## config.mk

```make
export PLATFORM = asap7
export DESIGN_NAME = multi_player_tracker
export DESIGN_NICKNAME = d
export VERILOG_FILES = /design/src/rtl/player_pkg.sv /design/src/rtl/player_mover.sv /design/src/rtl/multi_player_tracker.sv
export SDC_FILE = /design/constraint.sdc
export NUM_CORES = 1
export LEC_CHECK = 0
export BUFFER_PORTS_ARGS = -buffer_cell BUFx2_ASAP7_75t_R
export CELL_PAD_IN_SITES_DETAIL_PLACEMENT = 0
export CELL_PAD_IN_SITES_GLOBAL_PLACEMENT = 1
export CORE_UTILIZATION = 46
export CORNER = TC
export DETAILED_ROUTE_END_ITERATION = 8
export PLACE_DENSITY = 0.9
export SYNTH_ARGS = -nofsm -noshare
export SYNTH_HDL_FRONTEND = slang
export SYNTH_SLANG_ARGS = --single-unit
```

## constraint.sdc

```tcl
# times in ps, capacitances in fF
create_clock -name Clock -period 414 [get_ports Clock]
set_clock_uncertainty 20 [all_clocks]
set_input_delay 0 -clock Clock [delete_from_list [all_inputs] [get_ports Clock]]
set_output_delay 0 -clock Clock [all_outputs]
set_load 1 [all_outputs]
```

## src/rtl/player_pkg.sv

```systemverilog
`default_nettype none
// ============================================================================
// Module      : player_pkg
// Description : Shared types and constants for the multi-player position path.
// Revision    : 1.0 - initial release
// ============================================================================
package player_pkg;

    localparam int NUM_SRC = 3;

    typedef struct packed {
        logic up;
        logic down;
        logic left;
        logic right;
    } dir_t;

    localparam int c_dir_w = $bits(dir_t);

    typedef enum logic [1:0] {
        SRC_SNES = 2'd0,
        SRC_IR   = 2'd1,
        SRC_PS2  = 2'd2,
        SRC_NONE = 2'd3
    } src_e;

endpackage
`default_nettype wire

```

## src/rtl/player_mover.sv

```systemverilog
`default_nettype none
// ============================================================================
// Module      : player_mover
// Description : One player: source select, direction latch, and X/Y stepping
//               with clamp or wrap at the screen edges.
// Revision    : 1.0 - initial release
// ============================================================================
module player_mover
    import player_pkg::*;
#(
    parameter int X_WIDTH = 10,
    parameter int Y_WIDTH = 9,
    parameter int X_MAX   = 639,
    parameter int Y_MAX   = 479,
    parameter int STEP    = 1,
    parameter int WRAP    = 0,
    parameter int X_INIT  = 0,
    parameter int Y_INIT  = 0
) (
    input  logic                         clk,
    input  logic                         rst_n,
    input  logic [1:0]                   i_choice,
    input  logic [NUM_SRC*c_dir_w-1:0]   i_src_dir,
    input  logic [NUM_SRC-1:0]           i_src_readable,
    input  logic                         i_move,
    output logic [X_WIDTH-1:0]           o_x,
    output logic [Y_WIDTH-1:0]           o_y,
    output logic                         o_moved
);

    localparam logic [X_WIDTH-1:0] c_x_init    = X_WIDTH'(X_INIT);
    localparam logic [Y_WIDTH-1:0] c_y_init    = Y_WIDTH'(Y_INIT);
    localparam logic [X_WIDTH:0]   c_x_step    = (X_WIDTH+1)'(STEP);
    localparam logic [Y_WIDTH:0]   c_y_step    = (Y_WIDTH+1)'(STEP);
    localparam logic [X_WIDTH:0]   c_x_max     = (X_WIDTH+1)'(X_MAX);
    localparam logic [Y_WIDTH:0]   c_y_max     = (Y_WIDTH+1)'(Y_MAX);
    localparam logic [X_WIDTH:0]   c_x_wrap_dn = (X_WIDTH+1)'(X_MAX + 1 - STEP);
    localparam logic [Y_WIDTH:0]   c_y_wrap_dn = (Y_WIDTH+1)'(Y_MAX + 1 - STEP);
    localparam logic [X_WIDTH:0]   c_x_span    = (X_WIDTH+1)'(X_MAX + 1);
    localparam logic [Y_WIDTH:0]   c_y_span    = (Y_WIDTH+1)'(Y_MAX + 1);

    src_e               w_sel;
    src_e               r_choice;
    dir_t               r_dir;
    dir_t               w_sel_dir;
    logic               w_sel_rdy;
    logic [X_WIDTH-1:0] r_x;
    logic [Y_WIDTH-1:0] r_y;
    logic               r_moved;

    logic [X_WIDTH:0]   w_x_ext, w_x_dec, w_x_inc, w_x_wrap_dn, w_x_wrap_up;
    logic [Y_WIDTH:0]   w_y_ext, w_y_dec, w_y_inc, w_y_wrap_dn, w_y_wrap_up;
    logic [X_WIDTH-1:0] w_x_next;
    logic [Y_WIDTH-1:0] w_y_next;

    assign w_sel = src_e'(i_choice);

    // SRC_NONE matches no source index, so it yields a zero direction and no strobe
    always_comb begin
        w_sel_dir = '0;
        w_sel_rdy = 1'b0;
        for (int s = 0; s < NUM_SRC; s++) begin
            if (i_choice == 2'(s)) begin
                w_sel_dir = dir_t'(i_src_dir[s*c_dir_w +: c_dir_w]);
                w_sel_rdy = i_src_readable[s];
            end
        end
    end

    // The extra top bit flags a borrow on decrement; increment overflow is a compare
    assign w_x_ext     = {1'b0, r_x};
    assign w_x_dec     = w_x_ext - c_x_step;
    assign w_x_inc     = w_x_ext + c_x_step;
    assign w_x_wrap_dn = w_x_ext + c_x_wrap_dn;
    assign w_x_wrap_up = w_x_inc - c_x_span;

    assign w_y_ext     = {1'b0, r_y};
    assign w_y_dec     = w_y_ext - c_y_step;
    assign w_y_inc     = w_y_ext + c_y_step;
    assign w_y_wrap_dn = w_y_ext + c_y_wrap_dn;
    assign w_y_wrap_up = w_y_inc - c_y_span;

    always_comb begin
        w_x_next = r_x;
        if (r_dir.left && !r_dir.right) begin
            if (w_x_dec[X_WIDTH]) begin
                if (WRAP != 0) w_x_next = w_x_wrap_dn[X_WIDTH-1:0];
                else           w_x_next = '0;
            end else begin
                w_x_next = w_x_dec[X_WIDTH-1:0];
            end
        end else if (r_dir.right && !r_dir.left) begin
            if (w_x_inc > c_x_max) begin
                if (WRAP != 0) w_x_next = w_x_wrap_up[X_WIDTH-1:0];
                else           w_x_next = c_x_max[X_WIDTH-1:0];
            end else begin
                w_x_next = w_x_inc[X_WIDTH-1:0];
            end
        end
    end

    always_comb begin
        w_y_next = r_y;
        if (r_dir.up && !r_dir.down) begin
            if (w_y_dec[Y_WIDTH]) begin
                if (WRAP != 0) w_y_next = w_y_wrap_dn[Y_WIDTH-1:0];
                else           w_y_next = '0;
            end else begin
                w_y_next = w_y_dec[Y_WIDTH-1:0];
            end
        end else if (r_dir.down && !r_dir.up) begin
            if (w_y_inc > c_y_max) begin
                if (WRAP != 0) w_y_next = w_y_wrap_up[Y_WIDTH-1:0];
                else           w_y_next = c_y_max[Y_WIDTH-1:0];
            end else begin
                w_y_next = w_y_inc[Y_WIDTH-1:0];
            end
        end
    end

    always_ff @(posedge clk) begin
        if (!rst_n) begin
            // Capturing the live select avoids a spurious change-clear after reset
            r_choice <= w_sel;
            r_dir    <= '0;
            r_x      <= c_x_init;
            r_y      <= c_y_init;
            r_moved  <= 1'b0;
        end else begin
            r_choice <= w_sel;
            if (w_sel != r_choice || w_sel == SRC_NONE) begin
                r_dir <= '0;
            end else if (w_sel_rdy) begin
                r_dir <= w_sel_dir;
            end
            r_moved <= 1'b0;
            if (i_move) begin
                r_x     <= w_x_next;
                r_y     <= w_y_next;
                r_moved <= (w_x_next != r_x) || (w_y_next != r_y);
            end
        end
    end

    assign o_x     = r_x;
    assign o_y     = r_y;
    assign o_moved = r_moved;

endmodule
`default_nettype wire

```

## src/rtl/multi_player_tracker.sv

```systemverilog
`default_nettype none
// ============================================================================
// Module      : multi_player_tracker
// Description : Frame-tick divider plus one position mover per player.
// Revision    : 1.0 - initial release
// ============================================================================
module multi_player_tracker
    import player_pkg::*;
#(
    parameter int NUM_PLAYERS = 2,
    parameter int X_WIDTH     = 10,
    parameter int Y_WIDTH     = 9,
    parameter int X_MAX       = 639,
    parameter int Y_MAX       = 479,
    parameter int STEP        = 1,
    parameter int TICK_DIV    = 833333,
    parameter int WRAP        = 0
) (
    input  logic                                   Clock,
    input  logic                                   Reset_n,
    input  logic [2*NUM_PLAYERS-1:0]               Choice,
    input  logic [NUM_PLAYERS*NUM_SRC*c_dir_w-1:0] SrcDir,
    input  logic [NUM_PLAYERS*NUM_SRC-1:0]         SrcReadable,
    input  logic                                   Freeze,
    output logic [NUM_PLAYERS*X_WIDTH-1:0]         X,
    output logic [NUM_PLAYERS*Y_WIDTH-1:0]         Y,
    output logic [NUM_PLAYERS-1:0]                 Moved,
    output logic                                   Tick
);

    localparam int                 c_cnt_w    = (TICK_DIV > 2) ? $clog2(TICK_DIV) : 1;
    localparam logic [c_cnt_w-1:0] c_cnt_last = c_cnt_w'(TICK_DIV - 1);

    logic [c_cnt_w-1:0] r_cnt;
    logic [c_cnt_w-1:0] w_cnt_next;
    logic               r_tick;
    logic               w_move;

    assign w_cnt_next = (r_cnt == c_cnt_last) ? '0 : r_cnt + c_cnt_w'(1);

    // Tick is registered against the next count so it lines up with count == last
    always_ff @(posedge Clock) begin
        if (!Reset_n) begin
            r_cnt  <= '0;
            r_tick <= 1'b0;
        end else begin
            r_cnt  <= w_cnt_next;
            r_tick <= (w_cnt_next == c_cnt_last);
        end
    end

    assign Tick   = r_tick;
    assign w_move = r_tick & ~Freeze;

    for (genvar p = 0; p < NUM_PLAYERS; p++) begin : g_player
        localparam int c_x_init = (p + 1) * X_MAX / (NUM_PLAYERS + 1);
        localparam int c_y_init = Y_MAX / 2;

        player_mover #(
            .X_WIDTH (X_WIDTH),
            .Y_WIDTH (Y_WIDTH),
            .X_MAX   (X_MAX),
            .Y_MAX   (Y_MAX),
            .STEP    (STEP),
            .WRAP    (WRAP),
            .X_INIT  (c_x_init),
            .Y_INIT  (c_y_init)
        ) u_mover (
            .clk            (Clock),
            .rst_n          (Reset_n),
            .i_choice       (Choice[2*p +: 2]),
            .i_src_dir      (SrcDir[p*NUM_SRC*c_dir_w +: NUM_SRC*c_dir_w]),
            .i_src_readable (SrcReadable[p*NUM_SRC +: NUM_SRC]),
            .i_move         (w_move),
            .o_x            (X[p*X_WIDTH +: X_WIDTH]),
            .o_y            (Y[p*Y_WIDTH +: Y_WIDTH]),
            .o_moved        (Moved[p])
        );
    end

endmodule
`default_nettype wire

```

## asap7_excerpts/config.mk

```make
# Excerpt of asap7/config.mk
# A value set with ?= is a default, which the design's own settings replace.
export DONT_USE_CELLS          = *x1p*_ASAP7* *xp*_ASAP7*
export DONT_USE_CELLS          += SDF* ICG*
export IO_PLACER_H             ?= M4
export IO_PLACER_V             ?= M5
export MIN_ROUTING_LAYER       ?= M2
export MIN_CLK_ROUTING_LAYER   ?= M4
export MAX_ROUTING_LAYER       ?= M7
```

## asap7_excerpts/tech.lef

```lef
# Excerpt of asap7/lef/asap7_tech_1x_201209.lef
LAYER M1
  TYPE ROUTING ;
  DIRECTION VERTICAL ;
  PITCH 0.036 ;
  WIDTH 0.018 ;
END M1
LAYER M2
  TYPE ROUTING ;
  DIRECTION HORIZONTAL ;
  WIDTH 0.018 ;
  PITCH 0.045 0.036 ;
END M2
LAYER M3
  TYPE ROUTING ;
  DIRECTION VERTICAL ;
  PITCH 0.036 ;
  WIDTH 0.018 ;
END M3
LAYER M4
  TYPE ROUTING ;
  DIRECTION HORIZONTAL ;
  PITCH 0.048 ;
  WIDTH 0.024 ;
END M4
LAYER M5
  TYPE ROUTING ;
  DIRECTION VERTICAL ;
  PITCH 0.048 ;
  WIDTH 0.024 ;
END M5
LAYER M6
  TYPE ROUTING ;
  DIRECTION HORIZONTAL ;
  PITCH 0.064 ;
  WIDTH 0.032 ;
END M6
LAYER M7
  TYPE ROUTING ;
  DIRECTION VERTICAL ;
  PITCH 0.064 ;
  WIDTH 0.032 ;
  TYPE ROUTING ;
  DIRECTION VERTICAL ;
END M7
# Excerpt of asap7/lef/asap7sc7p5t_28_R_1x_220121a.lef
SITE asap7sc7p5t
  CLASS CORE ;
  SIZE 0.054 BY 0.270 ;
END asap7sc7p5t
```

## asap7_excerpts/setRC.tcl

```tcl
# Excerpt of asap7/setRC.tcl
# Resistance in kohm and capacitance in fF, per um of wire. Final timing uses extracted values instead.
set_layer_rc -layer M2 -resistance 4.62311E-02 -capacitance 1.84542E-01
set_layer_rc -layer M3 -resistance 3.63251E-02 -capacitance 1.53955E-01
set_layer_rc -layer M4 -resistance 2.03083E-02 -capacitance 1.89434E-01
set_layer_rc -layer M5 -resistance 1.93005E-02 -capacitance 1.71593E-01
set_layer_rc -layer M6 -resistance 1.18619E-02 -capacitance 1.76146E-01
set_layer_rc -layer M7 -resistance 1.25311E-02 -capacitance 1.47030E-01
set_wire_rc -signal -resistance 3.23151E-02 -capacitance 1.73323E-01
set_wire_rc -clock -resistance 5.13971E-02 -capacitance 1.44549E-01
```

## asap7_excerpts/cells.lib

```liberty
/* An excerpt, not the whole library; the values are those that the flow read. Cells: for some kinds
   of gate, the type with the most total area after synthesis of run 1. Some cells of the worst
   setup path after layout of run 1 are included. Some of that path's arcs have their delay table,
   with only the index points near the path's slews and loads. All files have the units and
   conditions of the first. Other cells, attributes and tables are omitted. */
/* asap7/lib/NLDM/asap7sc7p5t_AO_RVT_TT_nldm_211120.lib.gz */
library (asap7sc7p5t_AO_RVT_TT_nldm_211120) {
  delay_model : table_lookup;
  capacitive_load_unit (1,ff);
  leakage_power_unit : "1pW";
  time_unit : "1ps";
  voltage_unit : "1V";
  input_threshold_pct_fall : 50;
  input_threshold_pct_rise : 50;
  nom_temperature : 25;
  nom_voltage : 0.7;
  output_threshold_pct_fall : 50;
  output_threshold_pct_rise : 50;
  slew_lower_threshold_pct_fall : 10;
  slew_lower_threshold_pct_rise : 10;
  slew_upper_threshold_pct_fall : 90;
  slew_upper_threshold_pct_rise : 90;
  operating_conditions (PVT_0P7V_25C) {
    process : 1;
    temperature : 25;
    voltage : 0.7;
  }
  lu_table_template (delay_template_7x7_x1) {
    variable_1 : input_net_transition;
    variable_2 : total_output_net_capacitance;
  }
  cell (AO21x1_ASAP7_75t_R) {
    area : 0.08748;
    leakage_power () {
      value : 121.333;
    }
    pin (Y) {
      direction : output;
      function : "(A1 * A2) + (B)";
    }
    pin (A1) {
      direction : input;
      capacitance : 0.556025;
    }
    pin (A2) {
      direction : input;
      capacitance : 0.57002;
    }
    pin (B) {
      direction : input;
      capacitance : 0.570737;
    }
  }
  cell (AOI21x1_ASAP7_75t_R) {
    area : 0.11664;
    pin (Y) {
      direction : output;
      function : "(!A1 * !B) + (!A2 * !B)";
      timing () {
        related_pin : "A1";
        timing_sense : negative_unate;
        timing_type : combinational;
        cell_fall (delay_template_7x7_x1) {
          index_1 ("20, 40, 80, 160");
          index_2 ("1.44, 2.88, 5.76");
          values ( \
            "14.8763, 19.2206, 27.3657", \
            "19.3821, 25.0564, 34.2292", \
            "25.2465, 32.6864, 45.0458", \
            "32.806, 42.8356, 59.5936" \
          );
        }
      }
    }
    pin (A1) {
      direction : input;
      capacitance : 1.11252;
    }
    pin (A2) {
      direction : input;
      capacitance : 0.963289;
    }
    pin (B) {
      direction : input;
      capacitance : 1.13437;
    }
  }
}
/* asap7/lib/NLDM/asap7sc7p5t_OA_RVT_TT_nldm_211120.lib.gz */
library (asap7sc7p5t_OA_RVT_TT_nldm_211120) {
  lu_table_template (delay_template_7x7_x1) {
    variable_1 : input_net_transition;
    variable_2 : total_output_net_capacitance;
  }
  cell (OA31x2_ASAP7_75t_R) {
    area : 0.2187;
    pin (Y) {
      direction : output;
      function : "(A1 * B1) + (A2 * B1) + (A3 * B1)";
      timing () {
        related_pin : "A1";
        timing_sense : positive_unate;
        timing_type : combinational;
        cell_fall (delay_template_7x7_x1) {
          index_1 ("10, 20");
          index_2 ("1.44, 2.88, 5.76");
          values ( \
            "25.5428, 29.086, 34.9003", \
            "27.5738, 31.1064, 36.925" \
          );
        }
      }
    }
    pin (A1) {
      direction : input;
      capacitance : 0.881756;
    }
    pin (A2) {
      direction : input;
      capacitance : 0.886317;
    }
    pin (A3) {
      direction : input;
      capacitance : 1.06364;
    }
    pin (B1) {
      direction : input;
      capacitance : 0.5018;
    }
  }
}
/* asap7/lib/NLDM/asap7sc7p5t_SEQ_RVT_TT_nldm_220123.lib */
library (asap7sc7p5t_SEQ_RVT_TT_nldm_220123) {
  lu_table_template (delay_template_7x7) {
    variable_1 : input_net_transition;
    variable_2 : total_output_net_capacitance;
  }
  cell (DFFHQNx1_ASAP7_75t_R) {
    area : 0.2916;
    leakage_power () {
      value : 229.737;
    }
    pin (QN) {
      direction : output;
      function : "IQN";
      timing () {
        related_pin : "CLK";
        timing_sense : non_unate;
        timing_type : rising_edge;
        cell_rise (delay_template_7x7) {
          index_1 ("20, 40");
          index_2 ("2.88, 5.76");
          values ( \
            "64.6866, 77.9935", \
            "70.0953, 83.3979" \
          );
        }
      }
    }
    pin (CLK) {
      direction : input;
      capacitance : 0.474736;
    }
    pin (D) {
      direction : input;
      capacitance : 0.558822;
    }
    ff (IQN,IQNN) {
      clocked_on : "CLK";
      next_state : "!D";
    }
  }
}
/* asap7/lib/NLDM/asap7sc7p5t_SIMPLE_RVT_TT_nldm_211120.lib.gz */
library (asap7sc7p5t_SIMPLE_RVT_TT_nldm_211120) {
  lu_table_template (delay_template_7x7_x1) {
    variable_1 : input_net_transition;
    variable_2 : total_output_net_capacitance;
  }
  cell (AND2x2_ASAP7_75t_R) {
    area : 0.08748;
    leakage_power () {
      value : 149.786;
    }
    pin (Y) {
      direction : output;
      function : "(A * B)";
    }
    pin (A) {
      direction : input;
      capacitance : 0.483326;
    }
    pin (B) {
      direction : input;
      capacitance : 0.526322;
    }
  }
  cell (AND3x1_ASAP7_75t_R) {
    area : 0.08748;
    pin (Y) {
      direction : output;
      function : "(A * B * C)";
      timing () {
        related_pin : "C";
        timing_sense : positive_unate;
        timing_type : combinational;
        cell_rise (delay_template_7x7_x1) {
          index_1 ("20, 40");
          index_2 ("5.76, 11.52");
          values ( \
            "48.0218, 70.8849", \
            "51.1692, 74.0579" \
          );
        }
      }
    }
    pin (A) {
      direction : input;
      capacitance : 0.589755;
    }
    pin (B) {
      direction : input;
      capacitance : 0.553015;
    }
    pin (C) {
      direction : input;
      capacitance : 0.55229;
    }
  }
  cell (OR4x1_ASAP7_75t_R) {
    area : 0.10206;
    pin (Y) {
      direction : output;
      function : "(A) + (B) + (C) + (D)";
      timing () {
        related_pin : "B";
        timing_sense : positive_unate;
        timing_type : combinational;
        cell_fall (delay_template_7x7_x1) {
          index_1 ("10, 20");
          index_2 ("0.72, 1.44");
          values ( \
            "35.3552, 39.434", \
            "37.5363, 41.6042" \
          );
        }
      }
    }
    pin (A) {
      direction : input;
      capacitance : 0.596175;
    }
    pin (B) {
      direction : input;
      capacitance : 0.551855;
    }
    pin (C) {
      direction : input;
      capacitance : 0.547777;
    }
    pin (D) {
      direction : input;
      capacitance : 0.567232;
    }
  }
}
```

======== The excerpt's cells in the synthesized netlist of run 1 ========
cells by type
  cell type                      number  area of all instances (µm²)
  DFFHQNx1                       73      21.287
  AO21x1                         62      5.424
  AND2x2                         56      4.899
  AND3x1                         48      4.199
  OR4x1                          30      3.062
  AOI21x1                        19      2.216
  OA31x2                         1       0.219
  types not in the excerpt (30)  458     44.338
  total                          747     85.643

======== Worst setup path after layout of run 1, arc by arc ========
Loads are pin plus wire capacitance. Wire resistance can move a delay away from a plain table lookup.
launch
  path kind ............................... register -> register
  launch clock arrival .................... 62.6 ps
arcs
  cell type  pins       edges         input wire delay (ps)  slew at the input (ps)  fanout  load (fF)  cell delay (ps)
  DFFHQNx1   CLK -> QN  rise -> rise  0.0                    22.2                    7       5.35       76.3
  AND5x1     B -> Y     rise -> rise  0.9                    59.6                    4       2.56       55.4
  AND3x1     C -> Y     rise -> rise  0.2                    32.7                    8       6.55       52.7
  AOI21x1    A1 -> Y    rise -> fall  0.6                    65.2                    6       4.15       34.6
  AO221x1    A2 -> Y    fall -> fall  0.5                    43.2                    1       0.59       36.6
  OR4x1      B -> Y     fall -> fall  0.0                    11.4                    1       0.62       35.1
  OR4x1      D -> Y     fall -> fall  0.0                    13.0                    1       0.98       39.7
  OA31x2     A1 -> Y    fall -> fall  0.1                    15.7                    1       0.63       24.7
at the end point
  arrival ................................. 420.0 ps
  data required time ...................... 452.9 ps
  setup slack ............................. 32.9 ps

==> summary.md, run 1 <==
| Metric | Value |
|---|---|
| Placer Congestion | 0.5963 |
| Largest net degree at the start of global routing | 38 |
| Number of global-route vias before repair | 6,990 |
| Multi-input gate area | 57.71 um2 |
| Critical path arrival | 420 ps |
| Post-synthesis sequential area ratio | 24.86% |
| Fin util | 54.53% |
| Most common cell in the synthesized netlist | INVx1 |
| Critical path buffers and inverters | 0 |
| DP Cell Count | 917 |
| First-pass GRT wire length | 3.326 mm |
| Placement Rows | 50 |
| Worst-path maximum fanout | 8 |
| CP Launch Type | flop |
| Post-DP HPWL | 1.459 mm |
| Die Y | 15.64 um |
| Clk slew on worst S/H paths | 22 ps |
| Final TNS setup | 0 ps |
| Most area-hungry cell type in the Yosys netlist | DFFHQNx1 |
| Synth cell types | 37 |
| Worst-margin pin slew | 165.8 ps |
| Core area | 183.7 um2 |
| CP Cell Sequence | AND5x1 -> AND3x1 -> AOI21x1 -> AO221x1 -> OR4x1 -> OR4x1 -> OA31x2 |
| Max-slew headroom | 48.19% |
| Unrepaired setup endpoints after global routing | false |
| Register area | 21.29 um2 |
| Synth Instances | 747 |
| Initial detailed-routing violation count | 212 |
| DRT M2 WL | 796 um |
| Worst hold path type | in2reg |
| Status | finished clean |
| Post-CTS setup buffers | 0 |
| Die area | 244.7 um2 |
| Worst vdd ir | 1612 uV |
| Synth warn | 1 |
| Die W | 15.64 um |
| Yosys reg bits | 73 |
| Longest Clk Path Bufs | 2 |
| Syn-to-layout area delta | 16.97% |
| Fin cells | 992 |
| GRT Resource Usage Total | 10.19% |
| Clock Latency Late Sink | 64 ps |
| WL M3 | 978 um |
| Routed via count | 7,795 |
| Most used cell, CP | OR4x1 |
| Grt total ovfl | 0 |
| Crit. End Element | flop |
| Synth top area share | 24.86% |
| Final hold violation count | 0 |
| IO Pins | 78 |
| Synth top cells by count | INVx1 (76), DFFHQNx1 (73), AO21x1 (62), AND2x2 (56), NAND2x1 (54) |
| CTS root buffer | BUFx4 |
| FILL cells | 962 |
| CTS H-Tree Depth | 3 |
| Fin crit period | 381.1 ps |
| Post-route DRC | 0 |
| Place WS | 39.63 ps |
| Crit path kind | reg2reg |
| Mapped Area | 85.64 um2 |
| Final Net Count | 924 |
| Largest delay contributor family on the critical path | simple AND/OR/NAND/NOR gates |
| Port Buffers | 77 |
| Crit path max-delay cell type | DFFHQNx1 |
| TritonCTS Buffers | 9 |
| CP required | 453 ps |
| PwrDens | 4018 nW/um2 |
| Fmax | 2624 MHz |
| Fin crit share | 92.04% |
| Asr flop ratio synth | 0% |
| Vias/cell | 7.858 |
| Layout cell share with drive strength beyond 1 | 40.13% |
| DRT antenna net count | 0 |
| TritonRoute pass-1 iters | 4 |
| Syn_nets | 784 |
| Routed WL | 2.071 mm |
| Top_reg_cell synth | DFFHQNx1 |
| Area contributors post-synth | DFFHQNx1 (25%), AO21x1 (6.3%), AND2x2 (5.7%), NAND2x1 (5.5%), AND3x1 (4.9%) |
| Diode count | 0 |
| WL/cell | 2.088 um |
| CP peak stage delay | 76 ps |
| Slew Limit Fails | 0 |
| Max-cap violation count | 0 |
| M4 routed WL | 226 um |
| Final setup viols | 0 |
| CTS tree | done |
| Setup WS post-layout | 32.94 ps |
| Leak Pwr | 106.2 nW |
| Starting Density | 46.62% |
| Syn Area/Cell | 0.1146 um2 |
| # clock sinks | 73 |
[cell type report]
class,count,share of cell area (%)
clock buffer,15,1.572
clock inverter,1,0.07277
inverter,76,3.318
multi-input combinational,553,57.60
sequential,73,21.25
tap,100,2.911
timing repair buffer,174,13.27
[registers in the layout (all words and copies together) (netlist names)]
signal / cells
g_player.u_mover.o_x: 20
g_player.u_mover.o_moved: 2
Tick: 1
g_player.u_mover.r_choice: 4
r_cnt: 20
g_player.u_mover.o_y: 18
g_player.u_mover.r_dir: 8
[where the power goes]
group	internal, mW	switching (mW)
Combinational	0.0286	0.0237
Clock	0.0643	0.0756
Sequential	0.209	0.00151
[cells in the final DEF, fill, tap and decap left out, types with 9 or more instances in the layout]
cell type  instances
BUFx2            137
INVx1             76
DFFHQNx1          73
AO21x1            62
AND2x2            56
NAND2x1           54
AND3x1            48
OA21x2            41
OR3x1             39
BUFx3             37
OA211x2           31
OR4x1             30
AO221x1           23
NOR2x1            19
AOI21x1           19
AND4x1            18
OAI21x1           17
OR2x2             16
AND5x1            13
XNOR2x2           11
OR5x1              9
BUFx4              9
[metrics by stage]
step                      power (mW)  hold WS [ps]  instance area [um2]
final                         0.4025         5.910                100.2
after global routing          0.4117         3.835                100.2
after floorplan               0.2501        -30.61                85.64
after global placement        0.2612        -11.17                94.23
after detailed placement      0.2613        -11.36                94.23
after CTS                     0.4031         1.588                100.2
[cell families after synthesis]
| kind of cell | count (synthesis) | share of synthesized area (%) |
|---|---|---|
| AOI/OAI and AO/OA | 223 | 29.72 |
| buffers and inverters | 121 | 7.763 |
| and+or+nand+nor | 309 | 33.72 |
| adders and majority gates | 1 | 0.1532 |
| xor gates and xnor gates | 20 | 3.779 |
| DFF | 73 | 24.86 |
[path summary, 6_finish.rpt]
kind | slack, ps | from | cells past startpoint | endpoint
worst min register to register | 46 | r_cnt[10]$_SDFF_PN0_ | 2 | r_cnt[10]$_SDFF_PN0_
worst max-delay path | 33 | g_player[0].u_mover.o_x[3]$_SDFFE_PN0P_ | 7 | g_player[0].u_mover.o_moved$_SDFF_PN0_
worst max register to register | 33 | g_player[0].u_mover.o_x[3]$_SDFFE_PN0P_ | 7 | g_player[0].u_mover.o_moved$_SDFF_PN0_
worst min-delay path | 6 | Freeze | 4 | g_player[0].u_mover.o_y[6]$_SDFFE_PN1P_
[metal layers]
layer	vias to the layer above	GRT usage, %
M1	2999	-
M6	0	0
M7	-	0
M3	579	19.70
M4	82	1.980
M2	4133	25.08
M5	2	2.779
[repair_timing]
action                    in CTS  in global routing
hold buffers                  59                  0
resized for setup              0                  0
hold endpoints to repair      38                  0
[worst reg2reg max path: stages, from the launching register on]
cell	delay, ps
DFFHQNx1	76
AND5x1	56
AND3x1	53
AOI21x1	35
AO221x1	37
OR4x1	35
OR4x1	40
OA31x2	25
Power figures use the tool's default switching activity.
==> inputs of run 2 (changes only) <==
--- a/config.mk
+++ b/config.mk
@@ -14,4 +14,6 @@
 export PLACE_DENSITY = 0.9
 export SYNTH_ARGS = -nofsm -noshare
 export SYNTH_HDL_FRONTEND = slang
+export SYNTH_HIERARCHICAL = 1
+export SYNTH_MINIMUM_KEEP_SIZE = 0
 export SYNTH_SLANG_ARGS = --single-unit
==> summary.md, run 2 <==
| Metric | Value |
|---|---|
| Worst r2r src | r_cnt[1]$_SDFF_PN0_ |
| Fin crit period | 373.6 ps |
| Post-synthesis sequential area ratio | 25.04% |
| Placer Congestion | 0.6121 |
| Vias/cell | 7.445 |
| GRT Resource Usage Total | 9.356% |
| Max-cap violation count | 0 |
| Final setup viols | 0 |
| Most area-hungry cell type in the Yosys netlist | DFFHQNx1 |
| Worst-margin pin slew | 166.7 ps |
| Most common cell in the synthesized netlist | INVx1 |
| Most common library cell in the layout ignoring fill and taps | BUFx2 |
| Slew Limit Fails | 0 |
| Top_reg_cell synth | DFFHQNx1 |
| IO Pins | 78 |
| Fmax | 2677 MHz |
| CP Launch Type | flop |
| Crit. End Element | flop |
| Clock Latency Late Sink | 65 ps |
| Crit path kind | reg2reg |
| CTS root buffer | BUFx4 |
| Max-slew headroom | 47.91% |
| Syn Area/Cell | 0.1150 um2 |
| Mapped Area | 85.02 um2 |
| CP peak stage delay | 71 ps |
| Final TNS setup | 0 ps |
| Grt total ovfl | 0 |
| Number of global-route vias before repair | 6,520 |
| Largest net degree at the start of global routing | 29 |
| Hold Crit Start | Reset_n |
| Syn_nets | 776 |
| Final Net Count | 906 |
| M4 usage | 2.383% |
| Crit Reg-Reg Endpoint | Tick$_SDFF_PN0_ |
| Status | finished clean |
| Routed via count | 7,251 |
| Synth warn | 34 |
| Routed WL | 1.879 mm |
| Post-CTS setup buffers | 0 |
| Top Usage Layer GRT | M2 |
| CTS tree | done |
| Unrepaired setup endpoints after global routing | false |
| Syn-to-layout area delta | 16.62% |
| Post-DP HPWL | 1.332 mm |
| Final hold violation count | 0 |
| Worst hold path type | in2reg |
| Post-route DRC | 0 |
| Layout cell share with drive strength beyond 1 | 40.27% |
| DRT antenna net count | 0 |
| Fin util | 54.18% |
| Hold worst-path end | g_player[0].u_mover/o_y[0]$_SDFFE_PN1P_ |
| Starting Density | 46.46% |
| CP Cell Sequence | OR4x1 -> OR4x1 -> OR3x1 -> XNOR2x2 -> AND5x1 -> AND3x2 |
| Synth Instances | 739 |
| Asr flop ratio synth | 0% |
| Diode count | 0 |
| Synth cell types | 41 |
| Fin crit share | 90.24% |
| GR Layer Usage M3 | 18.70% |
| Port Buffers | 77 |
| WL/cell | 1.929 um |
| Grt M2 use | 22.15% |
| Die Y | 15.59 um |
| Worst-path maximum fanout | 7 |
| Clk slew on worst S/H paths | 26 ps |
| First-pass GRT wire length | 3.059 mm |
| Die area | 243.2 um2 |
| Worst vdd ir | 2572 uV |
| Synth top area share | 25.04% |
| Most frequent cells in the layout | BUFx2 (138), INVx1 (75), DFFHQNx1 (73), AO21x1 (64), AND3x1 (53) |
| Leak Pwr | 105.2 nW |
| Largest delay contributor family on the critical path | simple AND/OR/NAND/NOR gates |
| Yosys reg bits | 73 |
| Placement Rows | 50 |
| Initial detailed-routing violation count | 278 |
| Synth top cells by count | INVx1 (75), DFFHQNx1 (73), AO21x1 (64), AND3x1 (53), OR3x1 (52) |
| Critical path buffers and inverters | 0 |
| CTS H-Tree Depth | 3 |
| Hold-critical path depth | 5 |
| Reg2Reg Depth | 6 |
| TritonCTS Buffers | 9 |
| PwrDens | 4760 nW/um2 |
| Worst Setup SP | r_cnt[1]$_SDFF_PN0_ |
| Die W | 15.59 um |
| Longest Clk Path Bufs | 2 |
| Crit path max-delay cell type | DFFHQNx1 |
| Most used cell, CP | OR4x1 |
| TritonRoute pass-1 iters | 4 |
| Area contributors post-synth | DFFHQNx1 (25%), AO21x1 (6.6%), OA211x2 (6.0%), AND3x1 (5.5%), OR3x1 (5.4%) |
| R2R setup slack | 40 ps |
| Core area | 183.0 um2 |
| CP required | 447 ps |
| # clock sinks | 73 |
| Critical path arrival | 406 ps |
==> run 2: cell types whose count changed in the layout (fill, tap and decap cells not counted), moves of 5 or more <==
cell / delta
AND2x2: -10
AND3x1: +5
AND5x1: -8
AO221x1: -9
AOI211x1: -5
AOI21x1: -8
BUFx3: -16
NAND2x1: -6
NOR2x1: +9
OA211x2: +13
OA21x2: -14
OR3x1: +13
XNOR2x2: +11
==> run 2: metrics by stage <==
step	hold slack (ps)	area (um2)	worst slack, ps	instances	total power, mW
after floorplan	-30.61	85.02	65.24	739	0.2497
after global placement	-11.71	91.96	44.19	897	0.2602
after detailed placement	-11.69	91.96	41.38	897	0.2603
after CTS	6.056	99.14	42.34	974	0.4736
after global routing	4.589	99.14	33.54	974	0.4830
final	8.146	99.14	40.41	974	0.4719
==> run 2: cell type report <==
| type | count | area, um2 |
|---|---|---|
| clock buffers | 14 | 2.552 |
| fillers | 994 | 83.84 |
| multi-input cells | 548 | 56.76 |
| repair buffers | 160 | 12.04 |
| well taps | 100 | 2.916 |
| inverters | 77 | 3.397 |
| clock inverters | 2 | 0.1895 |
| flip-flops and latches | 73 | 21.29 |
==> run 2: worst reg2reg max path, stage by stage, from the launching register on <==
cell and delay, ps:
DFFHQNx1 71, OR4x1 65, OR4x1 61, OR3x1 44, XNOR2x2 34, AND5x1 40, AND3x2 28
==> run 2: cell families after synthesis <==
group / count (synthesis) / synth area share [%]
AOI/OAI and AO/OA: 198 / 25.71
buffers and inverters: 118 / 8.198
and+or+nand+nor: 316 / 34.56
xor gates and xnor gates: 34 / 6.500
DFF: 73 / 25.04
==> run 2: metal layers <==
layer | wire length [um] | up-vias | share of wire (%)
M1 | - | 2915 | -
M2 | 744 | 3848 | 40
M3 | 916 | 425 | 49
M4 | 169 | 63 | 9.0
M5 | 49 | 0 | 2.6
M6 | 0 | 0 | 0
M7 | 0 | - | 0
==> run 2: what timing repair did <==
item	in CTS	in global routing
endpoints found under the hold margin	27	0
gates resized for setup	0	0
hold buffers	61	0
==> run 2: worst max-delay path by stage <==
stage,slack [ps],depth (start not counted),to
global route,34,7,g_player[0].u_mover/o_moved$_SDFF_PN0_
floorplan,65,7,g_player[0].u_mover/o_moved$_SDFF_PN0_
finish,40,6,Tick$_SDFF_PN0_
global placement,44,6,Tick$_SDFF_PN0_
detailed placement,41,6,Tick$_SDFF_PN0_
CTS,42,6,Tick$_SDFF_PN0_
==> run 2: where the power goes <==
part / leakage, nW / switching (mW) / internal (mW)
registers: 15.9 / 0.00203 / 0.209
clock network: 3.90 / 0.0820 / 0.128
logic: 85.5 / 0.0222 / 0.0289
total: 105 / 0.106 / 0.366
==> inputs of run 3 (changes only) <==
--- a/config.mk
+++ b/config.mk
@@ -12,6 +12,7 @@
 export CORNER = TC
 export DETAILED_ROUTE_END_ITERATION = 8
 export PLACE_DENSITY = 0.9
+export REMOVE_ABC_BUFFERS = 1
 export SYNTH_ARGS = -nofsm -noshare
 export SYNTH_HDL_FRONTEND = slang
 export SYNTH_HIERARCHICAL = 1
==> summary.md, run 3 (synthesized netlist as in run 2, its figures left out) <==
| Metric | Value |
|---|---|
| Status | finished clean |
| Vias/cell | 7.494 |
| Routed via count | 7,277 |
| Largest net degree at the start of global routing | 38 |
| Worst-margin pin slew | 171.8 ps |
| Hold WS | 4.751 ps |
| CTS root buffer | BUFx4 |
| Fin util | 53.93% |
| Post-route DRC | 0 |
| CP required | 455 ps |
| Slew Limit Fails | 0 |
| Final TNS setup | 0 ps |
| Initial detailed-routing violation count | 240 |
| Diode count | 0 |
| PwrDens | 4649 nW/um2 |
| TritonCTS Buffers | 9 |
| Die area | 243.2 um2 |
| WL/cell | 1.937 um |
| Longest Clk Path Bufs | 2 |
| Number of global-route vias before repair | 6,700 |
| GRT Resource Usage Total | 9.297% |
| CP Cell Sequence | AND4x1 -> AND5x1 -> AO21x2 -> OA211x2 -> XNOR2x2 -> OR4x1 -> OA31x2 |
| Placement Rows | 50 |
| Crit. End Element | flop |
| Layout cell share with drive strength beyond 1 | 40.07% |
| Fin cells | 971 |
| CTS tree | done |
| Final hold violation count | 0 |
| Resize count post-CTS | 0 |
| Final Net Count | 904 |
| Crit path max-delay cell type | DFFHQNx1 |
| # clock sinks | 73 |
| Most frequent cells in the layout | BUFx2 (136), INVx1 (75), DFFHQNx1 (73), AO21x1 (64), AND3x1 (53) |
| Clock power share | 43.0% |
| Die Y | 15.59 um |
| Die W | 15.59 um |
| Final setup viols | 0 |
| Fmax | 2619 MHz |
| TritonRoute pass-1 iters | 4 |
| IO Pins | 78 |
| Post-route cell area | 98.68 um2 |
| Comb pwr share | 11.0% |
| Post-CTS setup buffers | 0 |
| Critical path buffers and inverters | 0 |
| Final Total Pwr | 0.4587 mW |
| Hold Buf Count CTS | 59 |
| Max-slew headroom | 46.31% |
| CP peak stage delay | 89 ps |
| Multi-input gate area | 56.76 um2 |
| Placed cell area | 91.90 um2 |
| DP Cell Count | 897 |
| Post-DP HPWL | 1.337 mm |
| Syn-to-layout area delta | 16.07% |
| DRT antenna net count | 0 |
| Net switching power | 0.1032 mW |
| Power Internal | 0.3554 mW |
| Clock Latency Late Sink | 64 ps |
| First-pass GRT wire length | 3.070 mm |
| Largest delay contributor family on the critical path | simple AND/OR/NAND/NOR gates |
| Setup WS post-layout | 32.17 ps |
| Worst vdd ir | 1924 uV |
| Port Buffers | 77 |
| Grt total ovfl | 0 |
| CTS H-Tree Depth | 3 |
| CP Launch Type | flop |
| FILL cells | 1,001 |
| Worst-path maximum fanout | 13 |
| Fin crit period | 381.8 ps |
| Worst hold path type | in2reg |
| Crit path kind | reg2reg |
| Register area | 21.29 um2 |
| Placer Congestion | 0.5617 |
| Leak Pwr | 104.7 nW |
| Place WS | 37.29 ps |
| Most common library cell in the layout ignoring fill and taps | BUFx2 |
| Starting Density | 46.46% |
| Max-cap violation count | 0 |
| Clk slew on worst S/H paths | 25 ps |
| Unrepaired setup endpoints after global routing | false |
| Routed WL | 1.881 mm |
| Fin crit share | 92.23% |
| Sw frac | 22.50% |
| Share of power burned in registers | 46.0% |
| Core area | 183.0 um2 |
| Critical path arrival | 423 ps |
## run 3: changes by cell type in the layout (fill, tap and decap cells not counted), sizes merged
| cell | delta |
|---|---|
| INV | -1 |
| BUF | -2 |
## run 3: path summary, 6_finish.rpt
| path | to | from | slack, ps | cells after the start |
|---|---|---|---|---|
| max reg2reg | g_player[0].u_mover/o_moved$_SDFF_PN0_ | g_player[0].u_mover/o_y[0]$_SDFFE_PN1P_ | 32 | 7 |
| max | g_player[0].u_mover/o_moved$_SDFF_PN0_ | g_player[0].u_mover/o_y[0]$_SDFFE_PN1P_ | 32 | 7 |
| min | g_player[0].u_mover/o_y[2]$_SDFFE_PN1P_ | Freeze | 5 | 5 |
| min reg2reg | r_cnt[3]$_SDFF_PN0_ | r_cnt[3]$_SDFF_PN0_ | 51 | 2 |
## run 3: power groups by stage
stage | Combinational [mW] | Clock (mW) | Sequential (mW)
finish | 0.0504 | 0.197 | 0.211
detailed placement | 0.0406 | 0 | 0.220
global placement | 0.0403 | 0 | 0.220
CTS | 0.0498 | 0.199 | 0.211
global route | 0.0528 | 0.205 | 0.211
floorplan | 0.0279 | 0 | 0.220
## run 3: cell type report
type	count	share of cell area (%)
clock buffer	14	2.438
clock inverter	1	0.07388
inverter	77	3.443
multi-input combinational	548	57.52
sequential	73	21.57
tap	100	2.955
timing repair buffer	158	12.00
## run 3: worst min-delay path, cell delays in order
cell     delay, ps
BUFx2           15
BUFx2           17
NOR2x1          35
AO21x1          27
NAND2x1          7
## run 3: per-layer routing
metal | share of wire [%] | track usage [%] | routed length, um
M7 | 0 | 0 | 0
M6 | 0 | 0 | 0
M5 | 3.0 | 2.595 | 56
M4 | 8.1 | 2.061 | 153
M3 | 49 | 18.80 | 915
M2 | 40 | 21.68 | 755
